## config.mk

```make
export PLATFORM = asap7
export DESIGN_NAME = hazard_ctrl_unit
export DESIGN_NICKNAME = d
export VERILOG_FILES = /design/src/rtl/hazard_ctrl_unit.sv
export SDC_FILE = /design/constraint.sdc
export NUM_CORES = 1
export LEC_CHECK = 0
export BUFFER_PORTS_ARGS = -buffer_cell BUFx2_ASAP7_75t_R
export CORE_MARGIN = 1
export CORE_UTILIZATION = 35
export CORNER = BC
export CTS_CLUSTER_SIZE = 12
export DETAILED_ROUTE_END_ITERATION = 8
export GPL_TIMING_DRIVEN = 1
export PLACE_DENSITY = 0.65
export SYNTH_ARGS = -nofsm -noshare
export SYNTH_HDL_FRONTEND = slang
export SYNTH_SLANG_ARGS = --single-unit
```

## constraint.sdc

```tcl
# times in ps, capacitances in fF
create_clock -name clk -period 580 [get_ports clk]
set_input_delay 87 -clock clk [delete_from_list [all_inputs] [get_ports clk]]
set_output_delay 87 -clock clk [all_outputs]
set_load 5 [all_outputs]
```

## src/rtl/hazard_ctrl_unit.sv

```systemverilog
// hazard_ctrl_unit
//   Pipeline sequencer for the 5-stage LEGv8 core. It owns every write enable,
//   flush and bubble control of the IF/ID, ID/EX, EX/MEM and MEM/WB registers
//   and resolves load-use, taken-branch and data-memory-busy hazards. It also
//   produces the ALU operand forwarding selects.
//
// Parameters
//   FLUSH_CYCLES  front-end flush cycles per taken branch (1..3)
//   CNT_W         width of the saturating performance counters
//
// Ports
//   clk, reset                     rising-edge clock, async active-high reset
//   id_Rn/id_Rm, id_uses_rn/rm     sources of the instruction in ID
//   ex_Rn/ex_Rm/ex_Rd, ex_MemRead  operands, destination and load flag in ID/EX
//   mem_Rd, mem_RegWrite           destination held in EX/MEM
//   mem_br_taken, mem_busy         branch resolution and data memory stall
//   wb_Rd, wb_RegWrite             destination held in MEM/WB
//   pc_write, ifid_write           front-end load enables
//   ifid_flush, idex_bubble        IF/ID clear and ID/EX NOP injection
//   exmem_flush, pipe_hold         EX/MEM clear and back-end freeze
//   fwd_a, fwd_b                   ALU operand selects (00 RF, 10 EX/MEM, 01 MEM/WB)
//   stall_cnt, flush_cnt           saturating stall-cycle and branch-flush counts

module hazard_ctrl_unit #(
  parameter int FLUSH_CYCLES = 1,
  parameter int CNT_W        = 16
) (
  input  logic             clk,
  input  logic             reset,
  input  logic [4:0]       id_Rn,
  input  logic [4:0]       id_Rm,
  input  logic             id_uses_rn,
  input  logic             id_uses_rm,
  input  logic [4:0]       ex_Rn,
  input  logic [4:0]       ex_Rm,
  input  logic [4:0]       ex_Rd,
  input  logic             ex_MemRead,
  input  logic [4:0]       mem_Rd,
  input  logic             mem_RegWrite,
  input  logic             mem_br_taken,
  input  logic             mem_busy,
  input  logic [4:0]       wb_Rd,
  input  logic             wb_RegWrite,
  output logic             pc_write,
  output logic             ifid_write,
  output logic             ifid_flush,
  output logic             idex_bubble,
  output logic             exmem_flush,
  output logic             pipe_hold,
  output logic [1:0]       fwd_a,
  output logic [1:0]       fwd_b,
  output logic [CNT_W-1:0] stall_cnt,
  output logic [CNT_W-1:0] flush_cnt
);

  localparam logic [1:0] RUN      = 2'd0;
  localparam logic [1:0] MEM_WAIT = 2'd1;
  localparam logic [1:0] BR_FLUSH = 2'd2;

  localparam logic [4:0] XZR = 5'd31;

  // Remaining flush cycles loaded on the branch cycle itself.
  localparam logic [1:0] FL_INIT = 2'(FLUSH_CYCLES - 1);

  logic [1:0]       state_q, state_d;
  logic [1:0]       fl_cnt_q, fl_cnt_d;
  logic [CNT_W-1:0] stall_cnt_q, stall_cnt_d;
  logic [CNT_W-1:0] flush_cnt_q, flush_cnt_d;

  logic load_use;
  logic br_event;

  // XZR is hardwired zero, so a load into X31 can never create a dependency.
  always_comb begin
    load_use = ex_MemRead && (ex_Rd != XZR) &&
               ((id_uses_rn && (id_Rn == ex_Rd)) ||
                (id_uses_rm && (id_Rm == ex_Rd)));
  end

  // The younger producer (EX/MEM) has priority over MEM/WB.
  always_comb begin
    fwd_a = 2'b00;
    if (mem_RegWrite && (mem_Rd != XZR) && (mem_Rd == ex_Rn)) begin
      fwd_a = 2'b10;
    end else if (wb_RegWrite && (wb_Rd != XZR) && (wb_Rd == ex_Rn)) begin
      fwd_a = 2'b01;
    end

    fwd_b = 2'b00;
    if (mem_RegWrite && (mem_Rd != XZR) && (mem_Rd == ex_Rm)) begin
      fwd_b = 2'b10;
    end else if (wb_RegWrite && (wb_Rd != XZR) && (wb_Rd == ex_Rm)) begin
      fwd_b = 2'b01;
    end
  end

  // Sequencer: MEM_WAIT with memory still busy freezes everything and ignores
  // the branch input; MEM_WAIT with memory ready behaves exactly like RUN.
  // During BR_FLUSH the front end holds only squashed instructions, so busy
  // and load-use are irrelevant there.
  always_comb begin
    state_d     = state_q;
    fl_cnt_d    = fl_cnt_q;
    pc_write    = 1'b1;
    ifid_write  = 1'b1;
    ifid_flush  = 1'b0;
    idex_bubble = 1'b0;
    exmem_flush = 1'b0;
    pipe_hold   = 1'b0;
    br_event    = 1'b0;

    if (state_q == BR_FLUSH) begin
      ifid_flush  = 1'b1;
      idex_bubble = 1'b1;
      fl_cnt_d    = fl_cnt_q - 2'd1;
      if (fl_cnt_q == 2'd1) begin
        state_d = RUN;
      end
    end else if ((state_q == MEM_WAIT) && mem_busy) begin
      pc_write   = 1'b0;
      ifid_write = 1'b0;
      pipe_hold  = 1'b1;
    end else begin
      state_d = RUN;
      if (mem_br_taken) begin
        ifid_flush  = 1'b1;
        idex_bubble = 1'b1;
        exmem_flush = 1'b1;
        br_event    = 1'b1;
        if (FLUSH_CYCLES > 1) begin
          state_d  = BR_FLUSH;
          fl_cnt_d = FL_INIT;
        end
      end else if (mem_busy) begin
        pc_write   = 1'b0;
        ifid_write = 1'b0;
        pipe_hold  = 1'b1;
        state_d    = MEM_WAIT;
      end else if (load_use) begin
        pc_write    = 1'b0;
        ifid_write  = 1'b0;
        idex_bubble = 1'b1;
      end
    end
  end

  // Performance counters stick at all-ones instead of wrapping.
  always_comb begin
    stall_cnt_d = stall_cnt_q;
    flush_cnt_d = flush_cnt_q;
    if (!pc_write && (stall_cnt_q != '1)) begin
      stall_cnt_d = stall_cnt_q + CNT_W'(1);
    end
    if (br_event && (flush_cnt_q != '1)) begin
      flush_cnt_d = flush_cnt_q + CNT_W'(1);
    end
  end

  always_ff @(posedge clk or posedge reset) begin
    if (reset) begin
      state_q     <= RUN;
      fl_cnt_q    <= 2'd0;
      stall_cnt_q <= '0;
      flush_cnt_q <= '0;
    end else begin
      state_q     <= state_d;
      fl_cnt_q    <= fl_cnt_d;
      stall_cnt_q <= stall_cnt_d;
      flush_cnt_q <= flush_cnt_d;
    end
  end

  assign stall_cnt = stall_cnt_q;
  assign flush_cnt = flush_cnt_q;

endmodule

```

## asap7_excerpts/config.mk

```make
# Excerpt of asap7/config.mk
# The design's config.mk overrides what is set with ?=.
export DONT_USE_CELLS          = *x1p*_ASAP7* *xp*_ASAP7*
export DONT_USE_CELLS          += SDF* ICG*
export MIN_ROUTING_LAYER       ?= M2
export MIN_CLK_ROUTING_LAYER   ?= M4
export MAX_ROUTING_LAYER       ?= M7
```

## asap7_excerpts/tech.lef

```lef
# Excerpt of asap7/lef/asap7_tech_1x_201209.lef
LAYER M1
  TYPE ROUTING ;
  DIRECTION VERTICAL ;
  PITCH 0.036 ;
  WIDTH 0.018 ;
END M1
LAYER M2
  TYPE ROUTING ;
  DIRECTION HORIZONTAL ;
  WIDTH 0.018 ;
  PITCH 0.045 0.036 ;
END M2
LAYER M3
  TYPE ROUTING ;
  DIRECTION VERTICAL ;
  PITCH 0.036 ;
  WIDTH 0.018 ;
END M3
LAYER M4
  TYPE ROUTING ;
  DIRECTION HORIZONTAL ;
  PITCH 0.048 ;
  WIDTH 0.024 ;
END M4
LAYER M5
  TYPE ROUTING ;
  DIRECTION VERTICAL ;
  PITCH 0.048 ;
  WIDTH 0.024 ;
END M5
LAYER M6
  TYPE ROUTING ;
  DIRECTION HORIZONTAL ;
  PITCH 0.064 ;
  WIDTH 0.032 ;
END M6
LAYER M7
  TYPE ROUTING ;
  DIRECTION VERTICAL ;
  PITCH 0.064 ;
  WIDTH 0.032 ;
  TYPE ROUTING ;
  DIRECTION VERTICAL ;
END M7
# Excerpt of asap7/lef/asap7sc7p5t_28_R_1x_220121a.lef
SITE asap7sc7p5t
  CLASS CORE ;
  SIZE 0.054 BY 0.270 ;
END asap7sc7p5t
```

## asap7_excerpts/setRC.tcl

```tcl
# Excerpt of asap7/setRC.tcl
# kohm/um and fF/um, for estimates until the routed wires are extracted.
set_layer_rc -layer M2 -resistance 4.62311E-02 -capacitance 1.84542E-01
set_layer_rc -layer M3 -resistance 3.63251E-02 -capacitance 1.53955E-01
set_layer_rc -layer M4 -resistance 2.03083E-02 -capacitance 1.89434E-01
set_layer_rc -layer M5 -resistance 1.93005E-02 -capacitance 1.71593E-01
set_layer_rc -layer M6 -resistance 1.18619E-02 -capacitance 1.76146E-01
set_layer_rc -layer M7 -resistance 1.25311E-02 -capacitance 1.47030E-01
set_wire_rc -signal -resistance 3.23151E-02 -capacitance 1.73323E-01
set_wire_rc -clock -resistance 5.13971E-02 -capacitance 1.44549E-01
```

## asap7_excerpts/cells.lib

```liberty
/* An excerpt, not the whole library; the values are those that the flow read. Cells: for some kinds
   of gate, the type with the most instances after synthesis (run 1). It also covers part of the
   worst setup path after synthesis (run 1). Some of that path's arcs have their delay table, in
   full. Of an arc's conditions, only those that set its delay on the path are kept. Further tables
   are examples, with their first few index points only. All files have the units and conditions of
   the first. Other cells, attributes and tables are omitted. */
/* asap7/lib/NLDM/asap7sc7p5t_INVBUF_RVT_FF_nldm_220122.lib.gz */
library (asap7sc7p5t_INVBUF_RVT_FF_nldm_211120) {
  delay_model : table_lookup;
  capacitive_load_unit (1,ff);
  leakage_power_unit : "1pW";
  time_unit : "1ps";
  voltage_unit : "1V";
  nom_temperature : 0;
  nom_voltage : 0.77;
  operating_conditions (PVT_0P77V_0C) {
    process : 1;
    temperature : 0;
    voltage : 0.77;
  }
  lu_table_template (delay_template_7x7_x1) {
    variable_1 : input_net_transition;
    variable_2 : total_output_net_capacitance;
  }
  cell (BUFx2_ASAP7_75t_R) {
    area : 0.0729;
    pin (Y) {
      direction : output;
      function : "A";
      timing () {
        related_pin : "A";
        timing_sense : positive_unate;
        timing_type : combinational;
        cell_rise (delay_template_7x7_x1) {
          index_1 ("5, 10, 20, 40, 80, 160, 320");
          index_2 ("1.44, 2.88, 5.76, 11.52, 23.04, 46.08, 92.16");
          values ( \
            "12.833, 15.1458, 19.2469, 27.0069, 42.2618, 72.6543, 133.354", \
            "14.375, 16.6819, 20.7855, 28.5441, 43.7948, 74.1835, 134.892", \
            "17.1077, 19.4002, 23.4934, 31.2509, 46.5124, 76.8973, 137.61", \
            "20.8177, 23.184, 27.2907, 35.1222, 50.3904, 80.7705, 141.482", \
            "25.6039, 28.1015, 32.3042, 40.0777, 55.4388, 85.8452, 146.558", \
            "31.6728, 34.398, 38.8072, 46.5747, 61.8341, 92.0182, 152.527", \
            "38.4882, 41.6179, 46.4592, 54.3858, 69.8277, 100.137, 160.306" \
          );
        }
      }
    }
    pin (A) {
      direction : input;
      capacitance : 0.577042;
    }
  }
  cell (INVx1_ASAP7_75t_R) {
    area : 0.04374;
    leakage_power () {
      value : 32.6162;
    }
    pin (Y) {
      direction : output;
      function : "!A";
    }
    pin (A) {
      direction : input;
      capacitance : 0.683716;
    }
  }
}
/* asap7/lib/NLDM/asap7sc7p5t_SIMPLE_RVT_FF_nldm_211120.lib.gz */
library (asap7sc7p5t_SIMPLE_RVT_FF_nldm_250407) {
  lu_table_template (delay_template_7x7) {
    variable_1 : input_net_transition;
    variable_2 : total_output_net_capacitance;
  }
  cell (AND4x1_ASAP7_75t_R) {
    area : 0.10206;
    pin (Y) {
      direction : output;
      function : "(A * B * C * D)";
      timing () {
        related_pin : "D";
        timing_sense : positive_unate;
        timing_type : combinational;
        cell_fall (delay_template_7x7) {
          index_1 ("5, 10, 20, 40, 80, 160, 320");
          index_2 ("0.72, 1.44, 2.88, 5.76, 11.52, 23.04, 46.08");
          values ( \
            "11.9384, 13.9406, 17.524, 24.3271, 37.7117, 64.3457, 117.561", \
            "13.6485, 15.6408, 19.234, 26.0408, 39.426, 66.0687, 119.294", \
            "16.7006, 18.7098, 22.2957, 29.1226, 42.5212, 69.1663, 122.387", \
            "21.0264, 23.119, 26.7831, 33.6325, 47.0333, 73.6864, 126.929", \
            "26.9469, 29.1574, 32.8986, 39.7511, 53.2112, 79.8744, 133.113", \
            "35.0162, 37.4729, 41.4038, 48.3646, 61.7663, 88.4739, 141.753", \
            "46.4045, 49.2506, 53.579, 60.7597, 74.1975, 100.902, 154.216" \
          );
        }
      }
    }
    pin (A) {
      direction : input;
      capacitance : 0.65759;
    }
    pin (B) {
      direction : input;
      capacitance : 0.613859;
    }
    pin (C) {
      direction : input;
      capacitance : 0.612111;
    }
    pin (D) {
      direction : input;
      capacitance : 0.630056;
    }
  }
  cell (OR3x1_ASAP7_75t_R) {
    area : 0.08748;
    cell_leakage_power : 72.8067;
    leakage_power () {
      value : 72.8067;
    }
    pin (Y) {
      direction : output;
      function : "(A) + (B) + (C)";
    }
    pin (A) {
      direction : input;
      capacitance : 0.653695;
    }
    pin (B) {
      direction : input;
      capacitance : 0.613187;
    }
    pin (C) {
      direction : input;
      capacitance : 0.646268;
    }
  }
  cell (XNOR2x2_ASAP7_75t_R) {
    area : 0.16038;
    cell_leakage_power : 154.365;
    leakage_power () {
      value : 154.365;
    }
    pin (Y) {
      direction : output;
      function : "(A * B) + (!A * !B)";
      timing () {
        related_pin : "B";
        timing_sense : negative_unate;
        timing_type : combinational;
        when : "!A";
        cell_fall (delay_template_7x7) {
          index_1 ("5, 10, 20, 40, 80, 160, 320");
          index_2 ("1.44, 2.88, 5.76, 11.52, 23.04, 46.08, 92.16");
          values ( \
            "24.56, 27.1547, 31.4057, 38.8004, 52.5193, 79.3931, 132.907", \
            "25.7601, 28.3497, 32.6001, 39.9901, 53.7281, 80.5736, 134.113", \
            "27.6704, 30.2613, 34.5213, 41.9206, 55.6373, 82.525, 136.033", \
            "30.3133, 32.8804, 37.1038, 44.4967, 58.2212, 85.0833, 138.608", \
            "34.0129, 36.5606, 40.8017, 48.1692, 61.8567, 88.7215, 142.259", \
            "38.8308, 41.4018, 45.6585, 53.0398, 66.7461, 93.5975, 147.034", \
            "44.7823, 47.3656, 51.6344, 59.0338, 72.7726, 99.6366, 153.142" \
          );
        }
      }
    }
    pin (A) {
      direction : input;
      capacitance : 1.08224;
    }
    pin (B) {
      direction : input;
      capacitance : 1.01434;
    }
  }
}
/* asap7/lib/NLDM/asap7sc7p5t_SEQ_RVT_FF_nldm_220123.lib */
library (asap7sc7p5t_SEQ_RVT_FF_nldm_220123) {
  power_lut_template (passive_power_template_7x1) {
    variable_1 : input_transition_time;
  }
  cell (DFFASRHQNx1_ASAP7_75t_R) {
    area : 0.37908;
    leakage_power () {
      value : 190.671;
    }
    pin (QN) {
      direction : output;
      function : "IQN";
    }
    pin (CLK) {
      direction : input;
      capacitance : 0.503152;
      internal_power () {
        when : "(!D * !RESETN * !SETN * !QN)";
        rise_power (passive_power_template_7x1) {
          index_1 ("5, 10");
          values ( \
            "0.3345, 0.32966" \
          );
        }
      }
    }
    pin (D) {
      direction : input;
      capacitance : 0.623429;
    }
    pin (RESETN) {
      direction : input;
      capacitance : 0.802909;
    }
    pin (SETN) {
      direction : input;
      capacitance : 1.16446;
    }
    ff (IQN,IQNN) {
      clear : "!SETN";
      clocked_on : "CLK";
      next_state : "!D";
      preset : "!RESETN";
    }
  }
}
```

# The excerpt's cells in the synthesized netlist (run 1)
# synth_cells_by_type
lib_cell	n	total_area_um2
INVx1	40	1.750
XNOR2x2	35	5.613
DFFASRHQNx1	33	12.510
OR3x1	11	0.962
AND4x1	7	0.714
BUFx2	3	0.219
types not in the excerpt (23)	97	11.008
total	226	32.776

# Cell delays on the worst setup path before layout (run 1)
# Ideal clock, no wire load.
# synth_path_start
path_kind	in2out
input_arrival_ps	87.0
# synth_arcs
lib_cell	pins	edges	input_slew_ps	fanout	output_load_fF	cell_delay_ps
XNOR2x2	B to Y	rise to fall	0.0	1	0.62	21.9
AND4x1	D to Y	fall to fall	6.6	2	1.46	14.5
AO32x1	B1 to Y	fall to fall	9.8	3	2.45	27.0
AO21x1	A1 to Y	fall to fall	16.8	3	2.28	22.1
NAND2x1	B to Y	fall to rise	14.6	3	6.65	25.6
BUFx2	A to Y	rise to rise	46.0	1	5.00	27.0
# synth_path_end
t_arrival_ps	225.1
required_time_ps	493.0
path_slack_ps	267.9

==> results by group, run 1 <==
Finish
  • Commonest cells after routing, fill and taps aside: 90 x BUFx2, 40 x INVx1, 35 x XNOR2x2
  • Share of layout cells above drive strength 1: 45.1%
  • P&R area growth vs syn: 30.2%
  • N_diodes: 0
  • Layout Nets: 389
  • Commonest non-fill, non-tap cell in the layout: BUFx2

CTS
  • Clock Latency Late Sink: 38 ps
  • Worst-path clk slew: around 23 ps
  • Clk sinks: 33
  • Hold-fix buffers, CTS: 0
  • Root buffer cell: BUFx2
  • CTS tree: done
  • H-tree levels: 2
  • Setup Fix Bufs, Post-CTS: 0
  • TritonCTS buffer count: 5
  • Clk buf depth: 2
  • CTS resizes: 0

Synthesis
  • Simple-gate share of the synthesized area: between 20 and 25%
  • Distinct cells, synth: 29
  • Primary FF master, synth: DFFASRHQNx1
  • Area share of fa/ha/maj cells after synthesis: 0%
  • Number of warnings issued by yosys: 1
  • Mapped cell area: 32.8 sq um
  • Compound-gate portion of the synthesized area: under 10%
  • Post-synthesis async set-or-reset flop share: 100%
  • Synth Instances: roughly 230
  • Synth area leader: DFFASRHQNx1
  • #FFs+latches synth: 33
  • Sequential share of the synthesized area: 38.2%
  • Xor and xnor area share after synthesis: 24.3%
  • Synthesized area per cell: 0.145 sq um
  • Area contributors post-synth: DFFASRHQNx1 38%, XNOR2x2 17%, INVx1 5.3%
  • Largest family of logic cells by synthesized area: XOR/XNOR gates
  • Post-synth top area share: 38.2%

Worst setup path
  • Most frequent CP cell: BUFx2
  • CP arrival: between 200 and 250 ps
  • Worst r2r dst: flush_cnt[11]
  • CP max stage cell: AO32x1
  • CP Launch Type: input port
  • Worst R2R Path Depth: 6
  • Crit path kind: in2out
  • Flop2flop setup slack: 306 ps
  • Crit end category: primary output
  • CP max FO: 3
  • CP Cell Sequence: BUFx2 -> XNOR2x2 -> AND4x1 -> AO32x1 -> AO21x1 -> NAND2x1 -> BUFx2
  • CP Data Required Time: 493 ps
  • Crit-path max cell delay: 28 ps
  • Worst r2r src: flush_cnt[1]

Drt
  • Post-route DRC: 0
  • DR vias/cell: 5.69
  • Antenna Violating Nets Remaining: 0
  • Routed length on M4: 60 um
  • M2 wire length: 222 um
  • Vias: 2369
  • Routed len/inst: 1.52 um
  • Final WL: 631 um
  • DR WL M3: 304 um
  • TritonRoute pass-1 iters: 2
  • DR iter-0 viols: 23

Timing
  • Worst-margin pin slew: between 200 and 250 ps
  • RSZ-0062 raised after global routing: no
  • Part of the cycle the worst path needs: 55.3%
  • Max Fclk: 3120 MHz
  • Setup TNS: 0 ps
  • Slew headroom: about 36%
  • Fin Clk Skew: 3.22 ps
  • Final setup fails: 0
  • Hold Fails Final Rpt: 0
  • Final Slew Violations: 0
  • Period minus WS final: approximately 320 ps

Hold path
  • Hold Path End: flush_cnt[15]
  • Hold path startpoint: flush_cnt[15]
  • Worst Hold Class: reg2reg
  • Min-Delay Path Depth: 1

Pwr
  • Total power: around 0.00034 W
  • Maximum VDD drop: 2.67 mV
  • Pleak: 23.8 nW
  • Pwr Density: 8010 mW/mm^2

GRT
  • Vias in the first global route: 2382
  • First-pass GRT wire length: roughly 1000 um
  • Overall routing resource usage: 5.83%
  • GRT overflow: 0
  • Largest net degree at the start of global routing: 34

Floorplanning
  • Die H: 11.7 um
  • DIE AREA: 136 sq um
  • Row Count: 35
  • Die X: between 10 and 15 um
  • Initial core utilization: 36.1%
  • Ports: 86
  • Core Area: 90.8 sq um

Placement
  • DPL Wire Length: roughly 530 um
  • Gpl congestion: between 0.5 and 0.6
  • Port bufs: 85

Flow run
  • Max Cap Violations: 0

Run status
  • Status: completed
==> routing by layer <==
metal	part of all wire [%]	track usage, %
M4	9.5	3.13
M7	0	0
M5	7.0	2.33
M3	48	11.7
M6	0	0
M2	35	11.4
==> flip-flops by register name (all words and copies together), names as in the netlist <==
signal and count:
flush_cnt 16, stall_cnt 16, state_q 1
==> kinds of logic (layout without fill, tap and decap cells) <==
family / count (synthesis) / in the layout
and+or+nand+nor: 74 / 74
xor gates and xnor gates: 49 / 49
buffers and inverters: 46 / 134
DFF: 33 / 33
AOI/OAI and AO/OA: 23 / 23
other: 1 / 33
==> Yosys cell counts (all sizes together) (4+ instances only) <==
master / number
DFFASRHQN: 33
BUF: 5
AND4: 7
INV: 41
OR3: 14
AND3: 4
OR4: 13
NAND2: 6
XOR2: 6
NOR2: 6
OR5: 8
XNOR2: 43
AND2: 9
AOI21: 7
OAI21: 10
==> power by group <==
| group | switching, W | total, W | internal [W] |
|---|---|---|---|
| Sequential | 0.0000255 | 0.000130 | 0.000104 |
| Combinational | 0.0000859 | 0.000159 | 0.0000733 |
| Clock | 0.0000312 | 0.0000526 | 0.0000214 |
| Total | 0.000143 | 0.000342 | 0.000199 |
==> how the worst max path moves through the flow <==
stage                     depth (start not counted)  slack (ps)       end      from
after floorplan                                   6         268  pc_write  id_Rn[3]
after global placement                            7         261  pc_write  ex_Rd[0]
after detailed placement                          7         260  pc_write  ex_Rd[2]
after CTS                                         7         259  pc_write  ex_Rd[2]
after global routing                              7         254  pc_write  ex_Rd[2]
final                                             7         259  pc_write  ex_Rd[3]
==> final cells by class <==
class	instances	area, sq um
Inverter	41	1.81
Fill cell	496	48.2
Sequential cell	33	12.5
Clock inverter	2	0.160
Multi-Input combinational cell	146	18.0
Timing Repair Buffer	85	6.20
Tap cell	70	2.04
Tie cell	33	1.44
Clock buffer	6	0.539
==> critical path: cells and delay by family <==
family	cells	cell delay [ps]
xor+xnor	1	25
simple gates	2	31
compound gates	2	51
buf+inv	2	37
==> per-stage QoR <==
| step | util (%) | instances | cell area (sq um) | hold slack, ps | worst slack, ps |
|---|---|---|---|---|---|
| after floorplan | - | 258 | 34.2 | 38.4 | 268 |
| after global placement | 46.2 | 408 | 42.0 | 39.9 | 261 |
| after detailed placement | 46.2 | 408 | 42.0 | 40.4 | 260 |
| after CTS | 47.0 | 416 | 42.7 | 40.5 | 259 |
| after global routing | 47.0 | 416 | 42.7 | 41.8 | 254 |
| final | 47.0 | 416 | 42.7 | 40.4 | 259 |
Power figures use the tool's default switching activity.
==> run 2, diff against run 1 <==
--- a/config.mk
+++ b/config.mk
@@ -12,7 +12,7 @@
 export CTS_CLUSTER_SIZE = 12
 export DETAILED_ROUTE_END_ITERATION = 8
 export GPL_TIMING_DRIVEN = 1
-export PLACE_DENSITY = 0.65
+export PLACE_DENSITY = 0.67
 export SYNTH_ARGS = -nofsm -noshare
 export SYNTH_HDL_FRONTEND = slang
 export SYNTH_SLANG_ARGS = --single-unit
==> constraint.sdc (replaced) <==
# times in ps, capacitances in fF
create_clock -name clk -period 284 [get_ports clk]
set_input_delay 42.6 -clock clk [delete_from_list [all_inputs] [get_ports clk]]
set_output_delay 42.6 -clock clk [all_outputs]
set_load 5 [all_outputs]
==> run 2 against run 1 <==
  * Highest routed layer unchanged
  * First-iteration DRC count rose by 120%
  * Largest cell class unchanged
  * Clock skew is 0.64 ps higher
  * Critical endpoint is now flush_cnt[11]
  * Count of clock-buffer cells in the layout increased by 1
  * Register-to-register slack got worse by 280 ps
==> results by group, run 2 (synthesis gave the netlist of run 1 again) <==
Timing
  • Hold Fails Final Rpt: 0 (unchanged)
  • Fin Clk Skew: 3.86 ps (+0.639 ps)
  • Worst-margin pin slew: 73.4 ps (-130 ps)
  • Max Fclk: 3890 MHz
  • Part of the cycle the worst path needs: about nine tenths
  • Slew headroom: 77.1% (+41 points)
  • RSZ-0062 raised after global routing: no
  • Setup TNS: 0 ps (unchanged)
  • Final Slew Violations: 0 (unchanged)
  • Period minus WS final: 257 ps
  • Final setup fails: 0 (unchanged)

Worst setup path
  • Critical Path Start: flush_cnt[1]
  • Worst R2R Path Depth: 6 (unchanged)
  • Crit end category: flop
  • Crit path capture: flush_cnt[11]
  • CP Data Required Time: 308 ps (-185 ps)
  • Worst r2r src: flush_cnt[1]
  • Flop2flop setup slack: 27 ps (-279 ps)
  • CP max FO: 12 (+9)
  • Worst r2r dst: flush_cnt[11]
  • CP Launch Type: flop
  • CP arrival: 281 ps (+47 ps)
  • Crit path kind: reg2reg

GRT
  • Largest net degree at the start of global routing: 34 (unchanged)
  • Vias in the first global route: 2481 (+4.2%)
  • GRT overflow: 0 (unchanged)
  • Overall routing resource usage: 5.89% (+0.067 points)
  • First-pass GRT wire length: 1060 um (+1.8%)

Drt
  • Antenna Violating Nets Remaining: 0 (unchanged)
  • Post-route DRC: 0 (unchanged)
  • DR vias/cell: 5.65 (-0.72%)
  • Routed len/inst: 1.53 um (+1.0%)
  • TritonRoute pass-1 iters: 3 (+1)
  • DR iter-0 viols: 51 (+120%)
  • Final WL: 642 um (+1.7%)
  • Vias: 2369 (unchanged)

Pwr
  • Share of power burned in registers: 38.1% (about the same)
  • Clk pwr share: 15.1% (-0.3 points)
  • Maximum VDD drop: 6.55 mV (+140%)
  • Psw: 0.000289 W (+100%)
  • Design internal power: 0.000409 W (+110%)
  • Pwr Density: 16300 mW/mm^2 (+100%)
  • Combinational share of power: 46.8% (+0.2 points)
  • Pleak: 24.1 nW (+1.3%)
  • Switching Fraction: 41.4% (-0.34 points)

Floorplanning
  • Ports: 86 (unchanged)
  • Die H: 11.7 um (unchanged)
  • Core Area: 90.8 sq um (unchanged)
  • Initial core utilization: 36.1% (unchanged)
  • Row Count: 35 (unchanged)
  • Die X: 11.7 um (unchanged)
  • DIE AREA: 136 sq um (unchanged)

CTS
  • CTS resizes: 0 (unchanged)
  • Hold-fix buffers, CTS: 0 (unchanged)
  • Setup Fix Bufs, Post-CTS: 0 (unchanged)
  • Root buffer cell: BUFx2
  • Clock Latency Late Sink: 38 ps (about the same)
  • Clk sinks: 33 (unchanged)
  • Worst-path clk slew: 24 ps (about the same)
  • H-tree levels: 2 (unchanged)
  • CTS tree: done
  • TritonCTS buffer count: 5 (unchanged)
  • Clk buf depth: 2 (unchanged)

Hold path
  • Worst Hold Class: in2reg

Finish
  • Layout Nets: 392 (+0.77%)
  • Final Cell Area: 42.9 sq um (+0.58%)
  • Fillers: 508 (+2.4%)
  • N_diodes: 0 (unchanged)
  • Commonest non-fill, non-tap cell in the layout: BUFx2
  • Share of layout cells above drive strength 1: 45.6% (+0.47 points)
  • P&R area growth vs syn: 30.9%
  • Commonest cells after routing, fill and taps aside: 91 x BUFx2, 40 x INVx1, 35 x XNOR2x2
  • Register area: 12.5 sq um (unchanged)
  • Area of the multi-input gates: 18.0 sq um (unchanged)

Run status
  • Status: completed

Placement
  • Area post-placement: 42.2 sq um (+0.63%)
  • DPL Wire Length: 546 um (+2.2%)
  • Port bufs: 85 (unchanged)
  • Gpl congestion: 0.551 (-0.58%)

Flow run
  • Max Cap Violations: 0 (unchanged)
run 2: cell count changes in the layout (fill, tap and decap cells not counted), sizes merged:
cell / previous run / this run
BUF: 91 / 95
INV: 43 / 42
run 2: layer usage:
layer  vias up  GRT usage [%]  wire [um]
M7           -              0          0
M1         946              -          -
M5           0           2.60         50
M6           0              0          0
M4          54           3.25         64
M3         142           11.9        310
M2        1227           11.1        216
run 2: final cells by class:
type                    instances  area share [%]
clock buffers                   7            1.43
well taps                      70            4.76
clock inverters                 1           0.170
repair buffers                 88            15.1
flip-flops and latches         33            29.2
inverters                      41            4.21
tie cells                      33            3.36
multi-input cells             146            41.9
run 2: power by group through the flow:
| stage | clock (W) | combinational [W] | sequential (W) |
|---|---|---|---|
| after floorplan | 0 | 0.000250 | 0.000264 |
| after global routing | 0.000113 | 0.000341 | 0.000270 |
| after CTS | 0.000107 | 0.000331 | 0.000266 |
| final | 0.000105 | 0.000327 | 0.000266 |
| after detailed placement | 0 | 0.000330 | 0.000270 |
| after global placement | 0 | 0.000328 | 0.000270 |
run 2: worst min path at each step:
stage          slack (ps)  cells after the start          start             to
2_1_floorplan          38                      1   mem_br_taken     state_q[0]
3_3_place_gp           40                      1  flush_cnt[15]  flush_cnt[15]
3_5_place_dp           40                      1  flush_cnt[15]  flush_cnt[15]
4_1_cts                12                      2   mem_br_taken     state_q[0]
5_1_grt                10                      2   mem_br_taken     state_q[0]
6_report               13                      2   mem_br_taken     state_q[0]
run 2: critical path: stages (launching register included):
cell and delay, ps:
DFFASRHQNx1 57, OR4x1 41, OR5x1 38, OR3x1 22, NAND2x1 33, OR5x1 30
XNOR2x2 21
run 2: through the flow:
| step | utilization (%) | power (W) | std cells | worst slack, ps | hold slack (ps) |
|---|---|---|---|---|---|
| 6_report | 47.2 | 0.000698 | 419 | 27.1 | 13.0 |
| 5_1_grt | 47.2 | 0.000724 | 419 | 17.5 | 10.2 |
| 4_1_cts | 47.2 | 0.000704 | 419 | 27.5 | 11.9 |
| 3_5_place_dp | 46.5 | 0.000601 | 411 | 32.9 | 40.3 |
| 3_3_place_gp | 46.5 | 0.000598 | 411 | 34.8 | 39.8 |
| 2_1_floorplan | - | 0.000514 | 258 | 46.4 | 38.2 |
